===== src/rtl/dice_roller_pkg.sv =====
// dice_roller_pkg: shared FSM encoding, die width/limits and die-value helpers.
package dice_roller_pkg;
  localparam int DIE_W = 3;
  localparam logic [DIE_W-1:0] DIE_MIN = 3'd1;
  localparam logic [DIE_W-1:0] DIE_MAX = 3'd6;
  localparam logic [1:0] IDLE = 2'd0;
  localparam logic [1:0] ROLL = 2'd1;
  localparam logic [1:0] DONE = 2'd2;
  function automatic logic usable(input logic [DIE_W-1:0] v);
    return v >= DIE_MIN && v <= DIE_MAX;
  endfunction
  // (v mod 6) + 1 for a 3-bit v: only 6 and 7 wrap.
  function automatic logic [DIE_W-1:0] fold(input logic [DIE_W-1:0] v);
    return v >= DIE_MAX ? v - DIE_MAX + DIE_MIN : v + DIE_MIN;
  endfunction
endpackage


===== src/rtl/dice_roller_key_debounce.sv =====
// key_debounce: 2-flop synchronizer, stability debouncer and 1-cycle press pulse.
module key_debounce #(
  parameter int DEBOUNCE_CYCLES = 500000
) (
  input  logic clk,
  input  logic resetn,
  input  logic key_n,
  output logic press
);
  logic [1:0]  sync;
  logic        level;
  logic [31:0] cnt;
  always_ff @(posedge clk or negedge resetn) begin
    if (!resetn) begin
      sync  <= 2'b11;
      level <= 1'b1;
      cnt   <= '0;
      press <= 1'b0;
    end else begin
      sync  <= {sync[0], key_n};
      press <= 1'b0;
      if (sync[1] == level) cnt <= '0;
      else if (cnt == 32'(DEBOUNCE_CYCLES - 1)) begin
        cnt   <= '0;
        level <= sync[1];
        press <= ~sync[1];
      end else cnt <= cnt + 32'd1;
    end
  end
endmodule


===== src/rtl/dice_roller.sv =====
// dice_roller: debounced key starts an animated LFSR dice roll, result held under valid/ack.
module dice_roller
  import dice_roller_pkg::*;
#(
  parameter int          DEBOUNCE_CYCLES = 500000,
  parameter int          ROLL_TICK       = 2500000,
  parameter int          ROLL_STEPS      = 12,
  parameter logic [15:0] LFSR_SEED       = 16'hACE1
) (
  input  logic             clk,
  input  logic             resetn,
  input  logic             key_n,
  input  logic             fast_fwd,
  input  logic             ack,
  output logic [DIE_W-1:0] d1,
  output logic [DIE_W-1:0] d2,
  output logic             rolling,
  output logic             roll_valid
);
  logic             press;
  logic [1:0]       state;
  logic [15:0]      lfsr;
  logic [31:0]      tick;
  logic [31:0]      step;
  logic             finish;
  logic             upd1;
  logic             upd2;
  logic             wrap;
  logic [DIE_W-1:0] c1;
  logic [DIE_W-1:0] c2;
  key_debounce #(.DEBOUNCE_CYCLES(DEBOUNCE_CYCLES)) u_key (
    .clk(clk), .resetn(resetn), .key_n(key_n), .press(press)
  );
  assign c1         = lfsr[2:0];
  assign c2         = lfsr[5:3];
  assign wrap       = tick == 32'(ROLL_TICK - 1);
  assign rolling    = state == ROLL;
  assign roll_valid = state == DONE;
  always_ff @(posedge clk or negedge resetn) begin
    if (!resetn) begin
      state  <= IDLE;
      lfsr   <= LFSR_SEED;
      tick   <= '0;
      step   <= '0;
      finish <= 1'b0;
      upd1   <= 1'b0;
      upd2   <= 1'b0;
      d1     <= DIE_MIN;
      d2     <= DIE_MIN;
    end else begin
      lfsr <= {lfsr[14:0], lfsr[15] ^ lfsr[13] ^ lfsr[12] ^ lfsr[10]};
      case (state)
        IDLE: if (press) begin
          state  <= ROLL;
          tick   <= '0;
          step   <= '0;
          finish <= 1'b0;
          upd1   <= 1'b0;
          upd2   <= 1'b0;
        end
        // finish is registered at a tick wrap, so DONE follows one cycle later
        ROLL: if (finish) begin
          state <= DONE;
          if (!upd1) d1 <= fold(c1);
          if (!upd2) d2 <= fold(c2);
        end else if (wrap) begin
          tick   <= '0;
          step   <= step + 32'd1;
          finish <= fast_fwd || (step + 32'd1 == 32'(ROLL_STEPS));
          if (usable(c1)) begin
            d1   <= c1;
            upd1 <= 1'b1;
          end
          if (usable(c2)) begin
            d2   <= c2;
            upd2 <= 1'b1;
          end
        end else tick <= tick + 32'd1;
        DONE: if (ack) state <= IDLE;
        default: state <= IDLE;
      endcase
    end
  end
endmodule


===== config.mk =====
export PLATFORM = asap7
export DESIGN_NAME = dice_roller
export DESIGN_NICKNAME = d
export VERILOG_FILES = /design/src/rtl/dice_roller_pkg.sv /design/src/rtl/dice_roller_key_debounce.sv /design/src/rtl/dice_roller.sv
export SDC_FILE = /design/constraint.sdc
export NUM_CORES = 1
export LEC_CHECK = 0
export BUFFER_PORTS_ARGS = -buffer_cell BUFx2_ASAP7_75t_R
export CAP_MARGIN = 20
export CELL_PAD_IN_SITES_DETAIL_PLACEMENT = 1
export CELL_PAD_IN_SITES_GLOBAL_PLACEMENT = 1
export CORE_MARGIN = 0.5
export CORE_UTILIZATION = 40
export CORNER = TC
export DETAILED_ROUTE_END_ITERATION = 10
export GPL_TIMING_DRIVEN = 0
export PLACE_DENSITY_LB_ADDON = 0.1
export SLEW_MARGIN = 20
export SYNTH_ARGS = -nofsm -noshare
export SYNTH_HDL_FRONTEND = slang
export SYNTH_SLANG_ARGS = --single-unit
export TNS_END_PERCENT = 10

===== constraint.sdc =====
# times in ps, capacitances in fF
create_clock -name clk -period 560 [get_ports clk]
set_input_delay 28 -clock clk [delete_from_list [all_inputs] [get_ports clk]]
set_output_delay 28 -clock clk [all_outputs]
set_load 5 [all_outputs]

===== asap7_excerpts/config.mk =====
# From asap7/config.mk (excerpt)
# The design's config.mk overrides what is set with ?=.
export DONT_USE_CELLS          = *x1p*_ASAP7* *xp*_ASAP7*
export DONT_USE_CELLS          += SDF* ICG*
export MIN_ROUTING_LAYER       ?= M2
export MIN_CLK_ROUTING_LAYER   ?= M4
export MAX_ROUTING_LAYER       ?= M7

===== asap7_excerpts/tech.lef =====
# From asap7/lef/asap7_tech_1x_201209.lef (excerpt)
LAYER M1
  TYPE ROUTING ;
  DIRECTION VERTICAL ;
  PITCH 0.036 ;
  WIDTH 0.018 ;
END M1
LAYER M2
  TYPE ROUTING ;
  DIRECTION HORIZONTAL ;
  WIDTH 0.018 ;
  PITCH 0.045 0.036 ;
END M2
LAYER M3
  TYPE ROUTING ;
  DIRECTION VERTICAL ;
  PITCH 0.036 ;
  WIDTH 0.018 ;
END M3
LAYER M4
  TYPE ROUTING ;
  DIRECTION HORIZONTAL ;
  PITCH 0.048 ;
  WIDTH 0.024 ;
END M4
LAYER M5
  TYPE ROUTING ;
  DIRECTION VERTICAL ;
  PITCH 0.048 ;
  WIDTH 0.024 ;
END M5
LAYER M6
  TYPE ROUTING ;
  DIRECTION HORIZONTAL ;
  PITCH 0.064 ;
  WIDTH 0.032 ;
END M6
LAYER M7
  TYPE ROUTING ;
  DIRECTION VERTICAL ;
  PITCH 0.064 ;
  WIDTH 0.032 ;
  TYPE ROUTING ;
  DIRECTION VERTICAL ;
END M7
# From asap7/lef/asap7sc7p5t_28_R_1x_220121a.lef (excerpt)
SITE asap7sc7p5t
  CLASS CORE ;
  SIZE 0.054 BY 0.270 ;
END asap7sc7p5t

===== asap7_excerpts/setRC.tcl =====
# From asap7/setRC.tcl (excerpt)
# Resistance in kohm and capacitance in fF, per um of wire. Final timing uses extracted values instead.
set_layer_rc -layer M2 -resistance 4.62311E-02 -capacitance 1.84542E-01
set_layer_rc -layer M3 -resistance 3.63251E-02 -capacitance 1.53955E-01
set_layer_rc -layer M4 -resistance 2.03083E-02 -capacitance 1.89434E-01
set_layer_rc -layer M5 -resistance 1.93005E-02 -capacitance 1.71593E-01
set_layer_rc -layer M6 -resistance 1.18619E-02 -capacitance 1.76146E-01
set_layer_rc -layer M7 -resistance 1.25311E-02 -capacitance 1.47030E-01
set_wire_rc -signal -resistance 3.23151E-02 -capacitance 1.73323E-01
set_wire_rc -clock -resistance 5.13971E-02 -capacitance 1.44549E-01

===== asap7_excerpts/cells.lib =====
/* Excerpt of the cell library that the flow read, with its values unchanged. It holds, for a
   selection of cell families, the type with the most instances after synthesis of the first run.
   Some cells of the worst setup path after layout of the first run are included. Delay tables are
   given for some arcs of that path, cut to the rows and columns near its slews and loads. Of an
   arc's conditions, only those that set its delay on the path are kept. All files have the units
   and conditions of the first. Other cells, attributes and tables are omitted. */
/* asap7/lib/NLDM/asap7sc7p5t_INVBUF_RVT_TT_nldm_220122.lib.gz */
library (asap7sc7p5t_INVBUF_RVT_TT_nldm_211120) {
  delay_model : table_lookup;
  capacitive_load_unit (1,ff);
  leakage_power_unit : "1pW";
  time_unit : "1ps";
  voltage_unit : "1V";
  input_threshold_pct_fall : 50;
  input_threshold_pct_rise : 50;
  nom_temperature : 25;
  nom_voltage : 0.7;
  output_threshold_pct_fall : 50;
  output_threshold_pct_rise : 50;
  slew_lower_threshold_pct_fall : 10;
  slew_lower_threshold_pct_rise : 10;
  slew_upper_threshold_pct_fall : 90;
  slew_upper_threshold_pct_rise : 90;
  operating_conditions (PVT_0P7V_25C) {
    process : 1;
    temperature : 25;
    voltage : 0.7;
  }
  lu_table_template (delay_template_7x7_x1) {
    variable_1 : input_net_transition;
    variable_2 : total_output_net_capacitance;
  }
  cell (BUFx2_ASAP7_75t_R) {
    area : 0.0729;
    pin (Y) {
      direction : output;
      function : "A";
      timing () {
        related_pin : "A";
        timing_sense : positive_unate;
        timing_type : combinational;
        cell_fall (delay_template_7x7_x1) {
          index_1 ("10, 20, 40");
          index_2 ("5.76, 11.52, 23.04");
          values ( \
            "28.4881, 38.1668, 57.0363", \
            "32.0155, 41.7962, 60.6564", \
            "38.7057, 48.4234, 67.1997" \
          );
        }
      }
    }
    pin (A) {
      direction : input;
      capacitance : 0.534279;
    }
  }
  cell (INVx1_ASAP7_75t_R) {
    area : 0.04374;
    leakage_power () {
      value : 51.1588;
    }
    pin (Y) {
      direction : output;
      function : "!A";
    }
    pin (A) {
      direction : input;
      capacitance : 0.619928;
    }
  }
}
/* asap7/lib/NLDM/asap7sc7p5t_SEQ_RVT_TT_nldm_220123.lib */
library (asap7sc7p5t_SEQ_RVT_TT_nldm_220123) {
  lu_table_template (delay_template_7x7) {
    variable_1 : input_net_transition;
    variable_2 : total_output_net_capacitance;
  }
  cell (DFFASRHQNx1_ASAP7_75t_R) {
    area : 0.37908;
    leakage_power () {
      value : 288.555;
    }
    pin (QN) {
      direction : output;
      function : "IQN";
      timing () {
        related_pin : "CLK";
        timing_sense : non_unate;
        timing_type : rising_edge;
        cell_fall (delay_template_7x7) {
          index_1 ("10, 20, 40");
          index_2 ("1.44, 2.88, 5.76");
          values ( \
            "59.8579, 68.9454, 82.3745", \
            "63.2169, 72.3062, 85.7377", \
            "68.8819, 77.9739, 91.4094" \
          );
        }
      }
    }
    pin (CLK) {
      direction : input;
      capacitance : 0.462899;
    }
    pin (D) {
      direction : input;
      capacitance : 0.561679;
    }
    pin (RESETN) {
      direction : input;
      capacitance : 0.73979;
    }
    pin (SETN) {
      direction : input;
      capacitance : 1.07945;
    }
    ff (IQN,IQNN) {
      clear : "!SETN";
      clocked_on : "CLK";
      next_state : "!D";
      preset : "!RESETN";
    }
  }
}
/* asap7/lib/NLDM/asap7sc7p5t_SIMPLE_RVT_TT_nldm_211120.lib.gz */
library (asap7sc7p5t_SIMPLE_RVT_TT_nldm_211120) {
  lu_table_template (delay_template_7x7_x1) {
    variable_1 : input_net_transition;
    variable_2 : total_output_net_capacitance;
  }
  cell (AND3x1_ASAP7_75t_R) {
    area : 0.08748;
    leakage_power () {
      value : 100.76;
    }
    pin (Y) {
      direction : output;
      function : "(A * B * C)";
    }
    pin (A) {
      direction : input;
      capacitance : 0.589755;
    }
    pin (B) {
      direction : input;
      capacitance : 0.553015;
    }
    pin (C) {
      direction : input;
      capacitance : 0.55229;
    }
  }
  cell (OR3x1_ASAP7_75t_R) {
    area : 0.08748;
    leakage_power () {
      value : 98.7865;
    }
    pin (Y) {
      direction : output;
      function : "(A) + (B) + (C)";
      timing () {
        related_pin : "C";
        timing_sense : positive_unate;
        timing_type : combinational;
        cell_fall (delay_template_7x7_x1) {
          index_1 ("20, 40");
          index_2 ("0.72, 1.44, 2.88");
          values ( \
            "31.1625, 34.7543, 40.6799", \
            "34.8504, 38.4776, 44.4442" \
          );
        }
      }
    }
    pin (A) {
      direction : input;
      capacitance : 0.591509;
    }
    pin (B) {
      direction : input;
      capacitance : 0.553062;
    }
    pin (C) {
      direction : input;
      capacitance : 0.553348;
    }
  }
  cell (XOR2x2_ASAP7_75t_R) {
    area : 0.16038;
    pin (Y) {
      direction : output;
      function : "(A * !B) + (!A * B)";
      timing () {
        related_pin : "B";
        timing_sense : negative_unate;
        timing_type : combinational;
        when : "A";
        cell_rise (delay_template_7x7_x1) {
          index_1 ("10, 20, 40, 80");
          index_2 ("1.44, 2.88, 5.76");
          values ( \
            "34.2749, 38.0655, 44.5554", \
            "37.7394, 41.5295, 48.0387", \
            "43.6157, 47.4716, 53.9766", \
            "52.0016, 55.7896, 62.2897" \
          );
        }
      }
    }
    pin (A) {
      direction : input;
      capacitance : 0.920837;
    }
    pin (B) {
      direction : input;
      capacitance : 0.972031;
    }
  }
}

### The excerpt's cells in the synthesized netlist of the first run

Cells by type:

| cell | number | area of all instances (um2) |
|---|---|---|
| DFFASRHQNx1 | 127 | 48.143 |
| OR3x1 | 56 | 4.899 |
| INVx1 | 56 | 2.449 |
| AND3x1 | 48 | 4.199 |
| XOR2x2 | 29 | 4.651 |
| BUFx2 | 25 | 1.822 |
| other types (22) | 302 | 31.055 |
| all cells | 643 | 97.219 |

### Worst setup path after layout of the first run, arc by arc

With extracted wires. A load is pins plus wire; the timer also models wire resistance, so a delay can differ from the table's value at that load.

| start of the path | value |
|---|---|
| kind | register to register |
| launch clock arrival | 81.8 ps |

Arcs:

| cell | arc | edges | input wire delay (ps) | slew at the input (ps) | fanout | load capacitance (fF) | arc delay (ps) |
|---|---|---|---|---|---|---|---|
| DFFASRHQNx1 | CLK->QN | rise->fall | 0.0 | 14.0 | 5 | 4.09 | 75.8 |
| OR5x1 | D->Y | fall->fall | 0.3 | 47.8 | 6 | 5.23 | 73.4 |
| OR5x1 | D->Y | fall->fall | 1.2 | 49.9 | 1 | 0.90 | 53.8 |
| BUFx3 | A->Y | fall->fall | 0.1 | 17.5 | 8 | 6.33 | 27.1 |
| OR3x1 | C->Y | fall->fall | 1.4 | 20.4 | 1 | 0.59 | 30.6 |
| BUFx2 | A->Y | fall->fall | 0.0 | 11.6 | 10 | 7.81 | 31.9 |
| OR3x1 | B->Y | fall->fall | 1.3 | 32.8 | 5 | 4.47 | 48.8 |
| OR3x1 | C->Y | fall->fall | 0.6 | 38.8 | 2 | 1.91 | 40.2 |
| XOR2x2 | B->Y | fall->rise | 0.1 | 21.2 | 1 | 0.65 | 36.0 |
| AND2x2 | B->Y | rise->rise | 0.1 | 9.4 | 1 | 0.74 | 19.1 |

| at the end point | value |
|---|---|
| data arrival time | 523.5 ps |
| required time | 623.0 ps |
| setup slack | 99.5 ps |

==> summary.md, run 1 <==
| Metric | Value |
|---|---|
| Status | `finished clean` |
| Critical Path Sink Type | `flip-flop` |
| Final hold slack | `2.72 ps` |
| Reg-to-reg endpoint | `u_key.cnt[31]$_DFF_PN0_` |
| Worst Hold Class | `input pin to flip-flop` |
| # rows | `57` |
| Storage cell area | `48.1 sq um` |
| Placed wire-length estimate | `1320 microns` |
| CP Data Required Time | `623 ps` |
| Rel. slew slack | `0.578` |
| # H-tree levels | `4` |
| Synth top cells by count | `DFFASRHQNx1, INVx1, OR3x1` |
| Finish-stage setup viols | `0` |
| Root buf cell | `BUFx4` |
| Final ANT Viol Nets | `0` |
| Number of global-route vias before repair | `6394` |
| Worst Max-Slew Pin Slew | `135 ps` |
| Fill cells | `1492` |
| TritonCTS buffer count | `17` |
| Vias/cell | `6.99` |
| Antenna cell count | `0` |
| PostCTS Resize Cnt | `0` |
| Max Cap Viol | `0` |
| FFs w/ async S/R, synth | `1.00` |
| Area contributors post-synth | `DFFASRHQNx1, OR3x1, XOR2x2, AND3x1, NAND2x1` |
| Critical path class | `flip-flop to flip-flop` |
| Die footprint | `275 sq um` |
| Largest net degree at the start of global routing | `53` |
| Wire length per cell | `2.01 microns` |
| Crit-path max FO | `10` |
| Layout Nets | `818` |
| WL final | `1880 microns` |
| Period utilization | `0.822` |
| GRT Total Usage | `0.0856` |
| Initial DRC count | `147` |
| Post-synth top area cell | `DFFASRHQNx1` |
| Hold_sp | `fast_fwd` |
| Seq/Total Area, Yosys | `0.495` |
| Port buffer count | `12` |
| Peak Freq | `2170 MHz` |
| Pins Over Slew Limit | `0` |
| Later-pin clock latency in the skew report | `85 ps` |
| R2R setup slack | `100 ps` |
| GP Congestion | `0.557` |
| DRC viols | `0` |
| Initial Util | `0.408` |
| Primary FF master, synth | `DFFASRHQNx1` |
| Sink Count | `127` |
| Synthesis-stage register bit count | `127` |
| Mapped Area | `97.2 sq um` |
| Area growth syn-to-layout | `17.2%` |
| Worst R2R Start | `u_key.cnt[0]$_DFF_PN0_` |
| Crit path DAT | `524 ps` |
| R2R depth | `9` |
| PwrDens | `4010 nW/um^2` |
| Top-count cell post-synth | `DFFASRHQNx1` |
| DIE WIDTH | `16.6 microns` |
| YS warnings | `1` |
| Clock slew at reported path FFs | `14 ps` |
| Post-CTS Setup Inserts | `0` |
| CP Launch Type | `flip-flop` |
| First-pass GRT wire length | `3120 microns` |
| TritonCTS clock tree | `done` |
| Minimum clock period | `460 ps` |
| Mapped Cells | `643` |
| Grt ovf | `0` |
| Multi-input gate area | `44.7 sq um` |
| Min-Delay Endpoint | `finish$_DFFE_PN0P_` |
| Netlist cell types | `28` |
| Final hold vios | `0` |
| Syn avg cell area | `0.151 sq um` |
| Leak | `86.2 nW` |
| Yosys top cell area share | `0.495` |
| Fraction of layout cells with a size suffix above 1 | `0.246` |
| Core box area | `239 sq um` |
| Setup_tns | `0 ps` |
| Maximum VDD drop | `1.46 mV` |
| Clock buffer depth | `2` |
| RSZ-0062 raised after global routing | `false` |
| Layout Skew | `8.03 ps` |
| WHS Path Cells | `4` |
| DR vias | `6555` |
| Number of top-level pins | `13` |
| Die Span Y | `16.6 microns` |
| DR pass1 iterations | `4` |
critical path, cell delays in order (launching register included):
cell,delay [ps]
DFFASRHQNx1,76
OR5x1,73
OR5x1,54
BUFx3,27
OR3x1,31
BUFx2,32
OR3x1,49
OR3x1,40
XOR2x2,36
AND2x2,19
state kept, by name, summed over array words and instances, names as in the netlist, 2 cells and up:
name and count:
step 32, tick 32, u_key.cnt 32, lfsr 16, d1 3, d2 3, state 2, u_key.sync 2
metal layers:
layer | share of wire | track usage | wire length, microns
M2 | 0.43 | 0.209 | 808
M3 | 0.51 | 0.174 | 964
M4 | 0.047 | 0.0190 | 88
M5 | 0.011 | 0.0168 | 21
M6 | 0 | 0 | 0
M7 | 0 | 0 | 0
where the power goes:
| part | internal, mW | switching, mW |
|---|---|---|
| Combinational | 0.00487 | 0.0139 |
| Sequential | 0.147 | 0.000843 |
| Clock | 0.185 | 0.106 |
| Total | 0.337 | 0.120 |
through the flow:
| step | setup WS, ps | cells | area, sq um | total power [mW] | util |
|---|---|---|---|---|---|
| after global routing | 86.9 | 938 | 114 | 0.471 | 0.478 |
| final | 99.5 | 938 | 114 | 0.457 | 0.478 |
| after floorplan | 132 | 769 | 103 | 0.160 | - |
| after CTS | 101 | 938 | 114 | 0.461 | 0.478 |
| after global placement | 113 | 895 | 107 | 0.166 | 0.448 |
| after detailed placement | 108 | 897 | 108 | 0.169 | 0.452 |
logic make-up after synthesis:
group / Yosys count / synth area share
AO/OA/AOI/OAI: 103 / 0.118
flip-flops: 127 / 0.495
XOR/XNOR: 41 / 0.0676
other: 1 / 0.000450
buffers and inverters: 82 / 0.0448
AND/OR/NAND/NOR: 289 / 0.274
area by class of cell:
cell class / count / share of cell area
flip-flops and latches: 127 / 0.423
clock buffers: 28 / 0.0448
tie cells: 127 / 0.0488
plain buffers: 26 / 0.0168
repair buffers: 25 / 0.0228
inverters: 56 / 0.0215
clock inverters: 2 / 0.00154
multi-input cells: 433 / 0.392
well taps: 114 / 0.0292
cells in the final DEF (no fill, tap or decap):
| master | synthesis | final |
|---|---|---|
| OR5x1 | 17 | 17 |
| NOR3x1 | 1 | 1 |
| BUFx4 | 0 | 1 |
| NAND2x1 | 48 | 48 |
| OR3x1 | 56 | 56 |
| AND5x1 | 10 | 10 |
| AOI22x1 | 1 | 1 |
| OA211x2 | 5 | 5 |
| INVx1 | 56 | 56 |
| AND3x1 | 48 | 48 |
| BUFx2 | 25 | 50 |
| AND2x2 | 33 | 33 |
| TIEHIx1 | 1 | 127 |
| AO21x1 | 29 | 29 |
| BUFx5 | 0 | 1 |
| DFFASRHQNx1 | 127 | 127 |
| BUFx8 | 0 | 4 |
| OA21x2 | 21 | 21 |
| OR2x2 | 20 | 20 |
| AOI21x1 | 4 | 4 |
| BUFx10 | 0 | 20 |
| AND4x1 | 12 | 12 |
| OAI21x1 | 22 | 22 |
| OR4x1 | 23 | 23 |
| BUFx3 | 1 | 1 |
| OAI22x1 | 15 | 15 |
| AND3x2 | 1 | 1 |
| BUFx24 | 0 | 2 |
| INVx3 | 0 | 1 |
| OA22x2 | 1 | 1 |
| INVx5 | 0 | 1 |
| XOR2x2 | 29 | 29 |
| AO22x1 | 5 | 5 |
| NOR2x1 | 20 | 20 |
| XNOR2x2 | 12 | 12 |
worst max-delay path by stage:
| stage | startpoint | endpoint | slack [ps] | cells after the start |
|---|---|---|---|---|
| floorplan | u_key.cnt[0]$_DFF_PN0_ | u_key.cnt[31]$_DFF_PN0_ | 132 | 9 |
| detailed placement | u_key.cnt[0]$_DFF_PN0_ | u_key.cnt[31]$_DFF_PN0_ | 108 | 9 |
| global placement | u_key.cnt[0]$_DFF_PN0_ | u_key.cnt[31]$_DFF_PN0_ | 113 | 9 |
| global route | u_key.cnt[0]$_DFF_PN0_ | u_key.cnt[31]$_DFF_PN0_ | 87 | 9 |
| CTS | u_key.cnt[0]$_DFF_PN0_ | u_key.cnt[31]$_DFF_PN0_ | 101 | 9 |
| finish | u_key.cnt[0]$_DFF_PN0_ | u_key.cnt[31]$_DFF_PN0_ | 100 | 9 |
what timing repair did:
action / in CTS / in global routing
hold buffers: 11 / 0
endpoints found under the setup margin: 0 / 0
endpoints found under the hold margin: 33 / 0
Note: power is estimated with default switching activity, not from simulation.
==> inputs of run 2 (changes only) <==
==> constraint.sdc (replaced) <==
# times in ps, capacitances in fF
create_clock -name clk -period 390 [get_ports clk]
set_input_delay 19.5 -clock clk [delete_from_list [all_inputs] [get_ports clk]]
set_output_delay 19.5 -clock clk [all_outputs]
set_load 5 [all_outputs]
==> run 2 against run 1 <==
  * Total power up 36%
  * The run now ends with negative setup slack unresolved
  * Register-to-register slack worse by 100 ps
  * Via count up 1.7%
  * Non-clock buffer count up 30
  * Clock power up 30%
  * Design area up 2.5%
  * Worst setup slack worse by 100 ps
  * Largest power group unchanged
==> summary.md, run 2 (synthesis results as in run 1) <==
| Metric | Value |
|---|---|
| First-pass GRT wire length | `3210 microns` |
| TritonCTS clock tree | `done` |
| Minimum clock period | `392 ps` |
| Final ANT Viol Nets | `0` |
| GR Util M3 | `0.181` |
| Clock slew at reported path FFs | `16 ps` |
| Clock buffer depth | `2` |
| Most frequent cells in the layout | `DFFASRHQNx1, TIEHIx1, INVx1` |
| WL final | `1950 microns` |
| Final hold vios | `0` |
| Sw power | `0.194 mW` |
| Sequential share of power | `0.341` |
| Wire length per cell | `2.01 microns` |
| Failing checks | `negative setup slack` |
| DRC viols | `0` |
| Placed wire-length estimate | `1320 microns` |
| DR vias | `6669` |
| Fraction of layout cells with a size suffix above 1 | `0.276` |
| Crit path DAT | `456 ps` |
| Layout Skew | `5.83 ps` |
| Period utilization | `1.01` |
| Leak | `92.3 nW` |
| Crit-path max FO | `8` |
| RSZ-0062 raised after global routing | `true` |
| Internal Pwr Total | `0.427 mW` |
| CP Data Required Time | `453 ps` |
| Die Span Y | `16.6 microns` |
| Maximum VDD drop | `2.34 mV` |
| GRT busiest layer | `M2` |
| GP Congestion | `0.554` |
| Core box area | `239 sq um` |
| Antenna cell count | `0` |
| Vias/cell | `6.88` |
| Area growth syn-to-layout | `20.1%` |
| Layout Nets | `848` |
| CP Launch Type | `flip-flop` |
| Number of global-route vias before repair | `6463` |
| R2R depth | `8` |
| Fin area | `117 sq um` |
| Pins Over Slew Limit | `0` |
| GRT Total Usage | `0.0884` |
| Number of top-level pins | `13` |
| Global-route M2 utilization | `0.215` |
| Clk network pwr share | `0.610` |
| Peak Freq | `2550 MHz` |
| Max Cap Viol | `0` |
| M4 Usage GRT | `0.0173` |
| Finish-stage setup viols | `2` |
| Critical path class | `flip-flop to flip-flop` |
| Worst Max-Slew Pin Slew | `82.6 ps` |
| Logic pwr share | `0.050` |
| Sw frac | `0.312` |
| Initial DRC count | `147` |
| Dpl cell area | `108 sq um` |
| Largest regs | `step (32), tick (32), u_key.cnt (32)` |
| Worst Hold Class | `input pin to asynchronous set/reset pin` |
| Initial Util | `0.408` |
| Rel. slew slack | `0.742` |
| DR pass1 iterations | `4` |
| Setup_tns | `-3.63 ps` |
| Final worst slack | `-2.36 ps` |
| Largest net degree at the start of global routing | `51` |
| Die footprint | `275 sq um` |
| Status | `finished with violations` |
| Later-pin clock latency in the skew report | `85 ps` |
| Sink Count | `127` |
| PwrDens | `5320 nW/um^2` |
| Grt ovf | `0` |
| DIE WIDTH | `16.6 microns` |
| TritonCTS buffer count | `17` |
| Root buf cell | `BUFx4` |
| # H-tree levels | `4` |
| # rows | `57` |
| Port buffer count | `12` |
| Critical Path Sink Type | `flip-flop` |
| Fill cells | `1521` |
[run 2: power groups by stage]
| stage | Sequential, mW | Clock, mW | Combinational (mW) |
|---|---|---|---|
| 2_1_floorplan | 0.217 | 0 | 0.0125 |
| 3_3_place_gp | 0.217 | 0 | 0.0216 |
| 3_5_place_dp | 0.217 | 0 | 0.0250 |
| 4_1_cts | 0.211 | 0.385 | 0.0287 |
| 5_1_grt | 0.211 | 0.398 | 0.0333 |
| 6_report | 0.211 | 0.378 | 0.0309 |
[run 2: worst max-delay path, cell delays in order, from the launching register on]
cell and delay [ps]:
DFFASRHQNx1 55, BUFx2 33, OR5x1 61, OR3x2 52, OR4x1 52, NAND2x1 25, AND4x1 35, AND4x1 34
AO21x1 21
[run 2: layout make-up]
cell class | count | area, sq um | share of cell area
timing repair buffer | 55 | 5.61 | 0.0481
tap | 114 | 3.32 | 0.0285
tie | 127 | 5.55 | 0.0476
buffer | 26 | 2.04 | 0.0175
inverter | 56 | 2.45 | 0.0210
sequential | 127 | 48.1 | 0.412
multi-input combinational | 433 | 44.7 | 0.383
clock buffer | 19 | 3.65 | 0.0312
clock inverter | 12 | 1.25 | 0.0107
[run 2: through the flow]
stage | setup WS [ps] | power, mW | cells | util | hold WS, ps
floorplan | -25.9 | 0.230 | 769 | - | -7.17
global placement | -50.5 | 0.239 | 895 | 0.448 | 25.0
detailed placement | -53.0 | 0.242 | 897 | 0.452 | 25.1
CTS | -4.49 | 0.625 | 959 | 0.484 | 1.55
global route | -10.2 | 0.643 | 969 | 0.489 | 1.61
finish | -2.36 | 0.621 | 969 | 0.489 | 3.36
[run 2: what timing repair did]
item	4_1_cts	5_1_grt
setup endpoints to repair	13	11
endpoints found under the hold margin	53	0
setup buffers	19	8
hold buffers	12	0
pin swaps	17	11
gates resized for setup	5	2
[run 2: final timing paths]
kind                                           start                 endpoint  slack [ps]
worst min register to register    lfsr[14]$_DFF_PN0_       lfsr[15]$_DFF_PN1_          42
worst max-delay path            step[13]$_DFFE_PN0P_       finish$_DFFE_PN0P_          -2
worst min-delay path                          resetn     tick[23]$_DFFE_PN0P_           3
max in group asynchronous                     resetn  u_key.sync[0]$_DFF_PN1_         298
worst max register to register  step[13]$_DFFE_PN0P_       finish$_DFFE_PN0P_          -2
min in group clk                               key_n  u_key.sync[0]$_DFF_PN1_           6
[run 2: layer usage]
metal,wire length [microns],part of all wire
M7,0,0
M6,0,0
M5,26,0.013
M4,88,0.045
M3,1000,0.51
M2,833,0.43
==> inputs of run 3 (changes only) <==
--- a/config.mk
+++ b/config.mk
@@ -15,6 +15,7 @@
 export DETAILED_ROUTE_END_ITERATION = 10
 export GPL_TIMING_DRIVEN = 0
 export PLACE_DENSITY_LB_ADDON = 0.1
+export RECOVER_POWER = 25
 export SLEW_MARGIN = 20
 export SYNTH_ARGS = -nofsm -noshare
 export SYNTH_HDL_FRONTEND = slang
==> run 3 against run 2 <==
  * The run still ends with negative setup slack unresolved
  * Sequential share of layout area is 0.26 points higher
  * Count of clock-buffer cells in the layout stayed put
  * Critical endpoint unchanged
  * Largest power group unchanged
  * Global-route usage stayed put
  * Clock power hardly changed
  * Highest routed layer unchanged
  * Critical path depth stayed put
  * First-iteration DRC count is 14% higher
  * Worst setup slack better by 0.67 ps
  * Cell count stayed put
  * Critical path type unchanged
==> summary.md, run 3 (synthesis results as in run 1) <==
| Metric | Value |
|---|---|
| Status | `finished with violations` |
| Failing checks | `negative setup slack` |
| Internal Pwr Total | `0.424 mW` |
| Crit path DAT | `455 ps` |
| Rel. slew slack | `0.332` |
| CP max stage delay | `61 ps` |
| WL final | `1960 microns` |
| Final hold vios | `0` |
| Initial Util | `0.408` |
| Critical path class | `flip-flop to flip-flop` |
| DRC viols | `0` |
| Number of top-level pins | `13` |
| TritonCTS buffer count | `17` |
| Final ANT Viol Nets | `0` |
| Clock slew at reported path FFs | `15 ps` |
| Core box area | `239 sq um` |
| CP Launch Type | `flip-flop` |
| Number of global-route vias before repair | `6463` |
| DR vias | `6708` |
| Largest regs | `step (32), tick (32), u_key.cnt (32)` |
| PwrDens | `5330 nW/um^2` |
| Grt ovf | `0` |
| Die footprint | `275 sq um` |
| TritonCTS clock tree | `done` |
| Global-route M2 utilization | `0.215` |
| Sink Count | `127` |
| Layout Skew | `5.95 ps` |
| Initial DRC count | `167` |
| Clk network pwr share | `0.612` |
| Sequential share of power | `0.342` |
| Logic pwr share | `0.046` |
| GRT Total Usage | `0.0884` |
| Area growth syn-to-layout | `19.3%` |
| Later-pin clock latency in the skew report | `85 ps` |
| Final worst slack | `-1.69 ps` |
| Critical Path Sink Type | `flip-flop` |
| Largest net degree at the start of global routing | `51` |
| Worst slack, placed | `-53.0 ps` |
| Most frequent cells in the layout | `DFFASRHQNx1, TIEHIx1, INVx1` |
| GR Util M3 | `0.181` |
| Sw frac | `0.313` |
| Die Span Y | `16.6 microns` |
| RSZ-0062 raised after global routing | `true` |
| Layout Nets | `848` |
| DR pass1 iterations | `4` |
| Port buffer count | `12` |
| # H-tree levels | `4` |
| Finish-stage setup viols | `2` |
| CP Data Required Time | `453 ps` |
| Worst path cell trace | `BUFx2, OR5x1, OR3x2, OR4x1, NAND2x1, AND4x1, AND4x1, AO21x1` |
| Worst Max-Slew Pin Slew | `214 ps` |
| Fin area | `116 sq um` |
| # rows | `57` |
| Placed wire-length estimate | `1320 microns` |
| Crit-path max FO | `8` |
| Leak | `90.9 nW` |
| Maximum VDD drop | `2.34 mV` |
| Root buf cell | `BUFx4` |
| Wire length per cell | `2.02 microns` |
| Sw power | `0.194 mW` |
| Peak Freq | `2550 MHz` |
| Top cell family by delay on the critical path | `simple AND/OR/NAND/NOR gates` |
| Pins Over Slew Limit | `0` |
| GRT busiest layer | `M2` |
| DIE WIDTH | `16.6 microns` |
| Antenna cell count | `0` |
| M4 Usage GRT | `0.0173` |
| Minimum clock period | `392 ps` |
| Period utilization | `1.00` |
| Fraction of layout cells with a size suffix above 1 | `0.276` |
| CP max stage cell | `OR5x1` |
| CP dominant cell by count | `AND4x1` |
| Max Cap Viol | `0` |
| GP Congestion | `0.554` |
| CP Buf/Inv Count | `1` |
| Dpl cell area | `108 sq um` |
| First-pass GRT wire length | `3210 microns` |
| Clock buffer depth | `2` |
| Worst Hold Class | `input pin to flip-flop` |
| Vias/cell | `6.92` |
==> run 3: cell count changes in the layout (fill, tap and decap cells not counted) <==
cell and delta:
BUFx2 +2, BUFx24 -2, BUFx4 +1, BUFx5 -1
==> run 3: worst paths after layout <==
path	from	endpoint	slack [ps]	cells past startpoint
max	step[13]$_DFFE_PN0P_	finish$_DFFE_PN0P_	-2	8
min	key_n	u_key.sync[0]$_DFF_PN1_	5	5
max reg2reg	step[13]$_DFFE_PN0P_	finish$_DFFE_PN0P_	-2	8
min reg2reg	lfsr[14]$_DFF_PN0_	lfsr[15]$_DFF_PN1_	42	1
max in group asynchronous	resetn	lfsr[11]$_DFF_PN1_	243	5
min in group asynchronous	resetn	tick[22]$_DFFE_PN0P_	7	5
==> run 3: power groups by stage <==
stage / sequential (mW) / clock (mW) / combinational, mW
floorplan: 0.217 / 0 / 0.0125
global placement: 0.217 / 0 / 0.0216
detailed placement: 0.217 / 0 / 0.0250
CTS: 0.211 / 0.385 / 0.0287
global route: 0.211 / 0.398 / 0.0306
finish: 0.211 / 0.379 / 0.0282
==> run 3: layout make-up <==
type	instances	area, sq um
fill	1524	123
sequential	127	48.1
multi-input combinational	433	44.7
tie	127	5.55
timing repair buffer	55	4.87
clock buffer	19	3.65
tap	114	3.32
inverter	56	2.45
buffer	26	2.04
clock inverter	12	1.25
==> run 3: repair_timing <==
| action | CTS | global route |
|---|---|---|
| cloned | 0 | 0 |
| endpoints found under the hold margin | 53 | 0 |
| resized for setup | 5 | 2 |
| endpoints found under the setup margin | 13 | 11 |
| pin swaps | 17 | 11 |
| setup buffers | 19 | 8 |
| hold buffers | 12 | 0 |
==> run 3: per-stage QoR <==
stage                     hold WS (ps)  setup TNS [ps]  power, mW  cells   util
after floorplan                  -7.17            -135      0.230    769      -
after global placement            25.0            -367      0.239    895  0.448
after detailed placement          25.1            -393      0.242    897  0.452
after CTS                         1.55           -8.58      0.625    959  0.484
after global routing              2.11           -39.8      0.640    969  0.486
final                             5.40           -3.10      0.618    969  0.486
==> run 3: worst register-to-register path, stage delays in order (launching register included) <==
cell         delay, ps
DFFASRHQNx1         55
BUFx2               33
OR5x1               62
OR3x2               53
OR4x1               53
NAND2x1             25
AND4x1              36
AND4x1              34
AO21x1              21
==> run 3: layer usage <==
metal / routed length (microns) / part of all wire
M2: 834 / 0.43
M3: 1010 / 0.51
M4: 88 / 0.045
M5: 26 / 0.013
M6: 0 / 0
M7: 0 / 0
